===== src/rtl/uart_host_mem_arbiter.sv =====
// Shares the instr/data memory port between UART host packets and the CPU.
// Host always wins; read results are streamed back MSB-first, one byte per TX slot.
module uart_host_mem_arbiter #(
  parameter int ADDR_BITS = 9,
  parameter int DATA_W    = 32
) (
  input  logic                 clk,
  input  logic                 rst_n,
  input  logic                 pkt_valid,
  input  logic                 pkt_rw,
  input  logic                 pkt_mem_sel,
  input  logic [ADDR_BITS-1:0] pkt_addr,
  input  logic [DATA_W-1:0]    pkt_wdata,
  input  logic                 cpu_req,
  input  logic                 cpu_we,
  input  logic                 cpu_sel,
  input  logic [ADDR_BITS-1:0] cpu_addr,
  input  logic [DATA_W-1:0]    cpu_wdata,
  output logic                 cpu_stall,
  output logic                 mem_en,
  output logic                 mem_we,
  output logic                 mem_sel,
  output logic [ADDR_BITS-1:0] mem_addr,
  output logic [DATA_W-1:0]    mem_wdata,
  input  logic [DATA_W-1:0]    mem_rdata,
  output logic                 tx_start,
  output logic [7:0]           tx_byte,
  input  logic                 tx_busy,
  output logic                 overflow
);

  typedef enum logic [2:0] {
    IDLE, WRITE, READ, RWAIT, TXWAIT, TXSTART, TXGUARD
  } state_t;

  state_t               state, state_nxt;
  logic                 pend_valid, pend_rw, pend_sel;
  logic [ADDR_BITS-1:0] pend_addr;
  logic [DATA_W-1:0]    pend_wdata;
  logic                 op_sel;
  logic [ADDR_BITS-1:0] op_addr;
  logic [DATA_W-1:0]    op_wdata;
  logic [DATA_W-1:0]    rdata_q;
  logic [1:0]           byte_cnt;
  logic                 consume;

  assign consume   = (state == IDLE) && pend_valid;
  assign cpu_stall = (state != IDLE) || pend_valid;

  // A packet arriving on the cycle the buffer drains takes the freed slot.
  always_ff @(posedge clk or negedge rst_n) begin
    if (!rst_n) begin
      pend_valid <= 1'b0;
      pend_rw    <= 1'b0;
      pend_sel   <= 1'b0;
      pend_addr  <= '0;
      pend_wdata <= '0;
      overflow   <= 1'b0;
    end else begin
      if (pkt_valid && (!pend_valid || consume)) begin
        pend_valid <= 1'b1;
        pend_rw    <= pkt_rw;
        pend_sel   <= pkt_mem_sel;
        pend_addr  <= pkt_addr;
        pend_wdata <= pkt_wdata;
      end else if (consume) begin
        pend_valid <= 1'b0;
      end
      if (pkt_valid && pend_valid && !consume)
        overflow <= 1'b1;
    end
  end

  always_ff @(posedge clk or negedge rst_n) begin
    if (!rst_n) begin
      state    <= IDLE;
      op_sel   <= 1'b0;
      op_addr  <= '0;
      op_wdata <= '0;
      rdata_q  <= '0;
      byte_cnt <= 2'd0;
    end else begin
      state <= state_nxt;
      if (consume) begin
        op_sel   <= pend_sel;
        op_addr  <= pend_addr;
        op_wdata <= pend_wdata;
      end
      if (state == RWAIT) begin
        rdata_q  <= mem_rdata;
        byte_cnt <= 2'd0;
      end else if (state == TXGUARD && byte_cnt != 2'd3) begin
        byte_cnt <= byte_cnt + 2'd1;
      end
    end
  end

  always_comb begin
    state_nxt = state;
    mem_en    = 1'b0;
    mem_we    = 1'b0;
    mem_sel   = 1'b0;
    mem_addr  = '0;
    mem_wdata = '0;
    tx_start  = 1'b0;
    tx_byte   = 8'd0;
    case (state)
      IDLE: begin
        if (pend_valid) begin
          state_nxt = pend_rw ? WRITE : READ;
        end else begin
          mem_en    = cpu_req;
          mem_we    = cpu_we;
          mem_sel   = cpu_sel;
          mem_addr  = cpu_addr;
          mem_wdata = cpu_wdata;
        end
      end
      WRITE: begin
        mem_en    = 1'b1;
        mem_we    = 1'b1;
        mem_sel   = op_sel;
        mem_addr  = op_addr;
        mem_wdata = op_wdata;
        state_nxt = IDLE;
      end
      READ: begin
        mem_en    = 1'b1;
        mem_sel   = op_sel;
        mem_addr  = op_addr;
        state_nxt = RWAIT;
      end
      RWAIT:   state_nxt = TXWAIT;
      TXWAIT:  if (!tx_busy) state_nxt = TXSTART;
      TXSTART: begin
        tx_start = 1'b1;
        case (byte_cnt)
          2'd0:    tx_byte = rdata_q[31:24];
          2'd1:    tx_byte = rdata_q[23:16];
          2'd2:    tx_byte = rdata_q[15:8];
          default: tx_byte = rdata_q[7:0];
        endcase
        state_nxt = TXGUARD;
      end
      // The transmitter's busy flag lags tx_start by a cycle, so it is not trusted here.
      TXGUARD: state_nxt = (byte_cnt == 2'd3) ? IDLE : TXWAIT;
      default: state_nxt = IDLE;
    endcase
  end

endmodule


===== config.mk =====
export PLATFORM = asap7
export DESIGN_NAME = uart_host_mem_arbiter
export DESIGN_NICKNAME = d
export VERILOG_FILES = /design/src/rtl/uart_host_mem_arbiter.sv
export SDC_FILE = /design/constraint.sdc
export NUM_CORES = 1
export LEC_CHECK = 0
export BUFFER_PORTS_ARGS = -buffer_cell BUFx2_ASAP7_75t_R
export CAP_MARGIN = 25
export CORE_AREA = 1.2 1.2 17.7 17.9
export CORNER = BC
export CTS_BUF_LIST = BUFx16f_ASAP7_75t_R
export DETAILED_ROUTE_END_ITERATION = 10
export DIE_AREA = 0 0 18.9 19.1
export GPL_TIMING_DRIVEN = 0
export PLACE_DENSITY = 0.69
export SYNTH_ARGS = -nofsm -noshare
export SYNTH_HDL_FRONTEND = slang
export SYNTH_SLANG_ARGS = --single-unit
export TNS_END_PERCENT = 100

===== constraint.sdc =====
# times in ps, capacitances in fF
create_clock -name clk -period 259 [get_ports clk]
set_clock_uncertainty 10 [all_clocks]
set_input_delay 77.7 -clock clk [delete_from_list [all_inputs] [get_ports clk]]
set_output_delay 77.7 -clock clk [all_outputs]
set_load 5 [all_outputs]

==> results of run 1 <==
-- worst max-delay path, stage by stage (launching register included) --
cell and delay (ps):
DFFASRHQNx1 46, BUFx3 25, AND3x4 28, BUFx3 21, AO22x1 22, BUFx2 19
-- state kept, by name (all words and copies together) (netlist names) --
| signal | count |
|---|---|
| op_wdata | 32 |
| pend_wdata | 32 |
| rdata_q | 32 |
| op_addr | 9 |
| pend_addr | 9 |
| state | 3 |
| byte_cnt | 2 |
| op_sel | 1 |
| overflow | 1 |
| pend_rw | 1 |
| pend_sel | 1 |
| pend_valid | 1 |
-- cell usage after synthesis, types with 2 or more instances --
| cell | number |
|---|---|
| AND3x1 | 3 |
| AO21x1 | 11 |
| AO21x2 | 40 |
| AO22x1 | 33 |
| AO32x1 | 10 |
| AOI21x1 | 87 |
| BUFx2 | 35 |
| BUFx3 | 16 |
| BUFx6f | 7 |
| DFFASRHQNx1 | 124 |
| INVx1 | 82 |
| NAND2x1 | 19 |
| NOR2x2 | 2 |
| OA211x2 | 16 |
| OA21x2 | 84 |
| OAI21x1 | 2 |
| OR2x2 | 2 |
| OR3x1 | 2 |
| OR4x1 | 32 |
-- what timing repair did --
action / in CTS / in global routing
endpoints found under the setup margin: 54 / 54
resized for setup: 192 / 8
setup buffers: 13 / 2
cloned: 6 / 1
pin swaps: 2 / 2
-- through the flow --
step	total power, W	std cells
final	0.00538	1089
after detailed placement	0.00403	1036
after global placement	0.00401	1034
after global routing	0.00555	1089
after floorplan	0.00357	736
after CTS	0.00538	1087
-- per-layer routing --
| metal | wire length, um | up-vias | share of wire |
|---|---|---|---|
| M7 | 0 | - | 0 |
| M6 | 0 | 0 | 0 |
| M5 | 103 | 0 | 0.043 |
| M4 | 284 | 96 | 0.12 |
| M3 | 1120 | 494 | 0.47 |
| M2 | 889 | 4035 | 0.37 |
| M1 | - | 2691 | - |
-- worst paths after layout --
path	start	end	slack, ps	cells past startpoint
setup / recovery	state[2]	mem_wdata[13]	-39	5
hold / removal	pend_wdata[27]	op_wdata[27]	25	1
setup reg to reg	state[2]	pend_rw	59	7
hold reg to reg	pend_wdata[27]	op_wdata[27]	25	1
max in group asynchronous	rst_n	op_wdata[21]	97	3
min in group asynchronous	rst_n	rdata_q[5]	26	1
-- cells by family after synthesis --
logic type	count (synthesis)	synth area share
AOI/OAI and AO/OA	284	0.337
buffers and inverters	140	0.0913
DFF	124	0.502
and+or+nand+nor	63	0.0678
xor gates and xnor gates	1	0.00171
other	1	0.000467
-- area by class of cell --
type	count	share of cell area
Inverter	82	0.0280
Clock buffer	17	0.0419
Timing Repair Buffer	199	0.143
Clock inverter	15	0.0138
Buffer	57	0.0435
Tie cell	124	0.0417
Tap cell	122	0.0274
Sequential cell	124	0.362
Multi-Input combinational cell	349	0.299
-- power groups by stage --
stage | Combinational [W] | Sequential [W] | Clock [W]
2_1_floorplan | 0.00203 | 0.00154 | 0
3_3_place_gp | 0.00243 | 0.00158 | 0
3_5_place_dp | 0.00245 | 0.00158 | 0
4_1_cts | 0.00278 | 0.00156 | 0.00104
5_1_grt | 0.00290 | 0.00158 | 0.00107
6_report | 0.00279 | 0.00156 | 0.00103
==> results.toml, run 1 <==
[run_status]
result_of_the_run = "finished, violations left"
violations = "negative setup slack"

[detailed_routing]
drc = 0
via_count = 7316
drt_iter0_drcs = 130
postRouteWirelength_um = 2400
detailed_router_iteration_count_before_antenna_repair = 3
via_per_inst = 6.72
route.detailed.wl_per_inst_um = 2.20
post_route_ant_nets = 0

[sta]
max_freq_mhz = 3360
holdWs_ps = 25.4
worst_pin_slew_ps = 140
timing.max_slew.rel_slack = 0.564
hold_viol = 0
unrepaired_setup_endpoints_after_global_routing = "yes"
period_minus_slack_ps = 298
fin_crit_sh = 1.15
final-max-slew-violation-count = 0
report.final.setup_viol = 54
fin_setup_tns_ps = -1721
timing.final.ws_setup_ps = -38.8

[power]
clock_power_share = 0.192
power_switching_w = 0.00206
power.internal_w = 0.00331
cellPowerDensity_mw_per_mm2 = 41400
p_comb_frac = 0.518
leakagePower_nw = 67.5
switching_share = 0.384
worst_ir_drop_vdd_v = 0.0132
seqPwrFrac = 0.290

[synth]
synthDistinctLibCells = 25
synth.top_cell.area_share = 0.502
yosys-top-cells-area = "DFFASRHQNx1, AOI21x1, OA21x2"
synth_largest_area_cell = "DFFASRHQNx1"
netlist_instances = 613
ys_async_sr_fraction = 1.00
ys_seq_area_frac = 0.502
mappedNetlistArea_um2 = 93.7
yosys_warnings = 1
synthesis.area_per_instance_um2 = 0.153
most_used_dff_post_synth = "DFFASRHQNx1"
synth_seq_cells = 124

[global_route]
grt_pass1_vias = 6855
grt_first_pass_wirelength_um = 3710
grt_busiest_layer = "M2"
grt.overflow.total = 0
grt_max_degree = 57
grt_util_m2 = 0.183
gr-usage-m3 = 0.152
gr-usage-m4 = 0.0336
grt.total_usage = 0.0802

[layout]
multi_input_area_um2 = 38.9
final_common_cell = "BUFx2"
final_net_count = 1077
layout_area_growth_over_synthesis_pct = 38.7
register_area_um2 = 47.0
fin_area_um2 = 130
filler_cell_count = 1347
layout_common_cells = "BUFx2, DFFASRHQNx1, TIEHIx1, AOI21x1, OA21x2"
drive_above_1_share = 0.484
final_util = 0.481
antenna_cells = 0

[hold_path]
hold_path.class = "flop to flop"

[clock_network]
clkSlewWorstSetupHoldPaths_ps = 11
post_cts_hold_buffer_count = 0
clock_root_buffer = "BUFx16f"
cts_sinks = 124
tritoncts.num_buffers = 17
h-tree-depth = 4
max-clock-path-buffers = 2
clk-insertion-delay-late_ps = 48
tritoncts = "built"

[critical_path]
worst-setup-path-type = "flop to output pin"
worst-endpoint-required_ps = 171
critical_path.startpoint_type = "flop"
crit_arrival_ps = 210
worstSetupEndpointType = "output pin"
path_max_fanout = 10

[die]
fp.dieW_um = 18.9
starting_density_of_the_core = 0.347
die-area_um2 = 361
fp.coreArea_um2 = 270
core.rowCount = 61
design.portCount = 178
die_height_um = 19.1

[flow_run]
maxCapViolCount = 0

[place]
post_dp_area_um2 = 116
place_congestion = 0.545
number_of_buffer_cells_added_on_primary_ports = 176
post-place-ws_ps = -22.2
hpwl_um = 1730
No activity file was read; power rests on OpenSTA's default activity.
==> inputs of run 2 (changes only) <==
- CORE_AREA: 1.2 1.2 17.7 17.9 -> 2 2 18.5 18.7
- DIE_AREA: 0 0 18.9 19.1 -> 0 0 20.5 20.7
==> run 2 against run 1 <==
The run still ends with negative setup slack unresolved. Maximum frequency down 1.7%. Via count down 1.3%. Non-clock buffer count down 8. Wire length up 3.6%. Critical path type unchanged.
==> results.toml, run 2 (synthesis gave the netlist of run 1 again) <==
[critical_path]
cp_cell_sequence = "BUFx6f, BUFx3, BUFx6f, INVx6, AND3x4, BUFx6f, OA21x2, BUFx6f"
end_point_of_the_critical_path = "tx_byte[7]"
critical_path.startpoint_type = "flop"
path_max_fanout = 5
worstReg2RegEnd = "rdata_q[16]"
critical_path.reg2reg.startpoint = "state[2]"
worst-setup-path-type = "flop to output pin"
slowest_stage = "DFFASRHQNx1"
timing.critical_path.slowest_cell_delay_ps = 51
worstSetupEndpointType = "output pin"
r2r_slack_ps = 56
worst-endpoint-required_ps = 171
cpMostUsedCell = "BUFx6f"
worst_setup_path_startpoint = "state[2]"
crit_arrival_ps = 215
reg2regPathDepth = 8

[die]
die_height_um = 20.7
starting_density_of_the_core = 0.347
design.portCount = 178
core.rowCount = 61
fp.dieW_um = 20.5
die-area_um2 = 424
fp.coreArea_um2 = 270

[clock_network]
h-tree-depth = 4
post_cts_hold_buffer_count = 0
tritoncts = "built"
cts_sinks = 124
tritoncts.num_buffers = 17
clock_root_buffer = "BUFx16f"
clk-insertion-delay-late_ps = 48
max-clock-path-buffers = 2
clkSlewWorstSetupHoldPaths_ps = 9

[global_route]
grt_first_pass_wirelength_um = 3730
grt.overflow.total = 0
grt.total_usage = 0.0697
grt_pass1_vias = 6562
grt_max_degree = 47

[sta]
report.final.setup_viol = 54
unrepaired_setup_endpoints_after_global_routing = "yes"
timing.max_slew.rel_slack = 0.558
hold_viol = 0
period_minus_slack_ps = 303
timing.final.ws_setup_ps = -44.0
final-max-slew-violation-count = 0
fin_setup_tns_ps = -2122
worst_pin_slew_ps = 141
fin_crit_sh = 1.17
max_freq_mhz = 3300
holdWs_ps = 23.6

[layout]
biggestRegsByFlops = "op_wdata x32, pend_wdata x32, rdata_q x32"
antenna_cells = 0
drive_above_1_share = 0.453
multi_input_area_um2 = 38.3
layout_area_growth_over_synthesis_pct = 34.8
final_common_cell = "BUFx2"
filler_cell_count = 1376
layoutNonFillerInstCount = 1080
final_net_count = 1068
layout_common_cells = "BUFx2, DFFASRHQNx1, TIEHIx1, AOI21x1, OA21x2"
register_area_um2 = 47.0

[hold_path]
hold_path.class = "input pin to async pin"

[place]
post-place-ws_ps = -22.6
numPlacedInstances = 1036
number_of_buffer_cells_added_on_primary_ports = 176
hpwl_um = 1900
place_congestion = 0.537

[flow_run]
maxCapViolCount = 0

[detailed_routing]
route.m3.wl_um = 1100
route.layer.m2.wl_um = 904
postRouteWirelength_um = 2490
wl_m4_um = 376
detailed_router_iteration_count_before_antenna_repair = 4
drc = 0
post_route_ant_nets = 0
drt_iter0_drcs = 218
via_count = 7220
route.detailed.wl_per_inst_um = 2.30
via_per_inst = 6.69

[power]
worst_ir_drop_vdd_v = 0.0144
cellPowerDensity_mw_per_mm2 = 41100
leakagePower_nw = 61.9
clock_power_share = 0.199
p_comb_frac = 0.501
power_switching_w = 0.00202
seqPwrFrac = 0.300
switching_share = 0.389
power.internal_w = 0.00317

[run_status]
violations = "negative setup slack"
result_of_the_run = "finished, violations left"
## run 2: cell count changes in the layout (fill, tap and decap cells not counted), moves of 2 or more
cell    before  now
AO22x1       7   31
AO22x2      26    2
BUFx2      152  171
BUFx3       41   49
BUFx4f       2    0
BUFx6f      58   26
## run 2: worst min path at each step
stage	startpoint	end	slack, ps	cells after the start
after global placement	overflow	overflow	27	1
after floorplan	overflow	overflow	26	1
final	rst_n	rdata_q[5]	24	1
after global routing	rst_n	rdata_q[5]	25	1
after detailed placement	overflow	overflow	27	1
after CTS	overflow	overflow	28	1
## run 2: what timing repair did
item,4_1_cts,5_1_grt
setup buffers,6,5
gates resized for setup,19,64
gates cloned,0,1
pin swaps,2,0
endpoints found under the setup margin,54,54
## run 2: cell type report
type | count | area share
flip-flops and latches | 124 | 0.372
well taps | 122 | 0.0282
multi-input cells | 348 | 0.303
tie cells | 124 | 0.0429
clock buffers | 17 | 0.0432
clock inverters | 15 | 0.0140
plain buffers | 58 | 0.0427
inverters | 82 | 0.0291
repair buffers | 190 | 0.125
## run 2: worst max-delay path: cells and delay by family, from the launching register on
kind                   cells  cell delay [ps]
and+or+nand+nor            1               21
DFF                        1               51
buffers and inverters      6               78
AOI/OAI and AO/OA          1               17
## run 2: power by group through the flow
stage / Clock, W / Combinational [W] / Sequential (W)
final: 0.00103 / 0.00260 / 0.00156
after global routing: 0.00107 / 0.00271 / 0.00158
after CTS: 0.00104 / 0.00252 / 0.00156
after detailed placement: 0 / 0.00246 / 0.00158
after global placement: 0 / 0.00244 / 0.00158
after floorplan: 0 / 0.00203 / 0.00154
## run 2: per-stage QoR
| stage | area [um^2] | total power (W) | utilization |
|---|---|---|---|
| 4_1_cts | 124 | 0.00512 | 0.460 |
| 3_3_place_gp | 115 | 0.00401 | 0.427 |
| 2_1_floorplan | 99.1 | 0.00357 | - |
| 3_5_place_dp | 116 | 0.00404 | 0.430 |
| 6_report | 126 | 0.00519 | 0.467 |
| 5_1_grt | 126 | 0.00536 | 0.467 |
## run 2: metal layers
metal  vias to the layer above  global-route usage
M7                           -                   0
M2                        3961               0.151
M1                        2672                   -
M5                           2              0.0215
M3                         489               0.124
M6                           0                   0
M4                          96              0.0503
==> inputs of run 3 (changes only) <==
- CELL_PAD_IN_SITES_DETAIL_PLACEMENT: default -> 1
- CELL_PAD_IN_SITES_GLOBAL_PLACEMENT: default -> 1
- PLACE_DENSITY: 0.69 -> 0.8
- SETUP_SLACK_MARGIN: default -> 15.0
- TNS_END_PERCENT: 100 -> default
==> run 3 against run 2 <==
The flow still finishes with violations (negative setup slack). Worst hold slack got worse by 0.32 ps. Maximum frequency decreased by 1.1%. Via count increased by 0.73%. Setup slack got worse by 3.5 ps. Sequential power about the same. Critical endpoint is now mem_addr[2]. Largest cell class unchanged. Largest power group unchanged.
==> results.toml, run 3 (synthesis gave the netlist of run 1 again) <==
[run_status]
result_of_the_run = "finished, violations left"
violations = "negative setup slack"

[detailed_routing]
via_count = 7273
drc = 0
via_per_inst = 6.77
detailed_router_iteration_count_before_antenna_repair = 4
drt_iter0_drcs = 156
post_route_ant_nets = 0
route.detailed.wl_per_inst_um = 2.41
postRouteWirelength_um = 2590

[critical_path]
r2r_slack_ps = 46
reg2regPathDepth = 7
path_max_fanout = 6
worst-endpoint-required_ps = 171
crit_arrival_ps = 219
critical_path.startpoint_type = "flop"
worstReg2RegEnd = "pend_wdata[16]"
worst-setup-path-type = "flop to output pin"
worstSetupEndpointType = "output pin"
critical_path.reg2reg.startpoint = "state[2]"

[die]
fp.coreArea_um2 = 270
design.portCount = 178
die-area_um2 = 424
starting_density_of_the_core = 0.347
fp.dieW_um = 20.5
die_height_um = 20.7
core.rowCount = 61

[layout]
final_net_count = 1063
layout_common_cells = "BUFx2, DFFASRHQNx1, TIEHIx1, AOI21x1, OA21x2"
final_common_cell = "BUFx2"
fin_area_um2 = 129
drive_above_1_share = 0.466
filler_cell_count = 1730
biggestRegsByFlops = "op_wdata x32, pend_wdata x32, rdata_q x32"
layout_area_growth_over_synthesis_pct = 37.6
antenna_cells = 0

[global_route]
grt.overflow.total = 0
grt.total_usage = 0.0741
grt_first_pass_wirelength_um = 3960
grt_max_degree = 53
grt_pass1_vias = 7062

[clock_network]
tritoncts.num_buffers = 17
h-tree-depth = 4
clock_root_buffer = "BUFx16f"
tritoncts = "built"
clk-insertion-delay-late_ps = 54
cts_sinks = 124
max-clock-path-buffers = 2
clkSlewWorstSetupHoldPaths_ps = 11

[power]
power_w = 0.00536
power_switching_w = 0.00209
p_comb_frac = 0.501
cellPowerDensity_mw_per_mm2 = 41600
power.internal_w = 0.00327
worst_ir_drop_vdd_v = 0.0140
seqPwrFrac = 0.290
leakagePower_nw = 63.3
clock_power_share = 0.209
switching_share = 0.391

[place]
place_congestion = 0.540
number_of_buffer_cells_added_on_primary_ports = 176
post_dp_area_um2 = 116
hpwl_um = 1990

[sta]
fin_crit_sh = 1.18
timing.final.ws_setup_ps = -47.5
report.final.setup_viol = 54
timing.max_slew.rel_slack = 0.671
hold_viol = 0
unrepaired_setup_endpoints_after_global_routing = "yes"
period_minus_slack_ps = 307
max_freq_mhz = 3260
worst_pin_slew_ps = 105
final-max-slew-violation-count = 0

[hold_path]
min_to = "pend_addr[5]"
holdCritStartpoint = "pkt_addr[5]"
min_path_cells = 2
hold_path.class = "input pin to flop"

[flow_run]
maxCapViolCount = 0
[run 3: changes by cell type in the layout (fill, tap and decap cells not counted), moves of 7 or more]
cell | before | now
AO32x1 | 10 | 1
AO32x2 | 0 | 9
BUFx2 | 171 | 156
BUFx6f | 26 | 33
[run 3: layer usage]
metal  part of all wire  GRT usage  routed length, um  vias up
M3                 0.46      0.140               1190      449
M7                    0          0                  0        -
M6                    0          0                  0        0
M2                 0.35      0.153                908     4002
M5                0.084     0.0402                218        0
M4                 0.11     0.0327                277      160
M1                    -          -                  -     2662
[run 3: critical path, cell delays in order (launching register included)]
cell and delay, ps:
DFFASRHQNx1 47, BUFx3 21, NAND3x2 11, NOR2x2 20, BUFx6f 19, AO32x2 27, BUFx6f 15
[run 3: power by group through the flow]
stage                     logic, W  clock network, W  registers [W]
final                      0.00269           0.00112        0.00155
after global placement     0.00246                 0        0.00158
after detailed placement   0.00249                 0        0.00158
after floorplan            0.00205                 0        0.00154
after CTS                  0.00263           0.00112        0.00156
after global routing       0.00281           0.00115        0.00158
[run 3: layout make-up]
class                   count  area (um^2)  area share
clock buffers              17         5.45      0.0423
multi-input cells         348         38.4       0.297
well taps                 122         3.56      0.0276
tie cells                 124         5.42      0.0420
clock inverters            15         4.08      0.0316
flip-flops and latches    124         47.0       0.364
repair buffers            185         15.9       0.123
plain buffers              58         5.58      0.0433
inverters                  82         3.65      0.0283
[run 3: timing repair]
| action | CTS | global route |
|---|---|---|
| endpoints found under the setup margin | 54 | 54 |
| pin swaps | 3 | 4 |
| hold buffers | 0 | 0 |
| gates resized for setup | 59 | 54 |
| gates cloned | 0 | 1 |
| setup buffers | 5 | 1 |
[run 3: through the flow]
step	std cells	hold slack, ps	setup WS, ps	utilization	setup TNS (ps)
after floorplan	736	25.9	13.7	-	0
after global placement	1034	27.5	-20.7	0.428	-623
after detailed placement	1036	27.9	-21.8	0.430	-681
after CTS	1073	24.4	-43.5	0.472	-2089
after global routing	1075	22.5	-55.2	0.477	-2746
final	1075	23.3	-47.5	0.477	-2332
[run 3: worst max path at each step]
| stage | slack [ps] | end | from | cells past startpoint |
|---|---|---|---|---|
| 4_1_cts | -44 | mem_wdata[26] | state[2] | 5 |
| 5_1_grt | -55 | mem_addr[8] | state[2] | 6 |
| 6_report | -48 | mem_addr[2] | state[2] | 6 |
| 2_1_floorplan | 14 | mem_wdata[21] | state[0] | 4 |
| 3_5_place_dp | -22 | mem_addr[5] | state[0] | 5 |
| 3_3_place_gp | -21 | mem_addr[5] | state[0] | 5 |
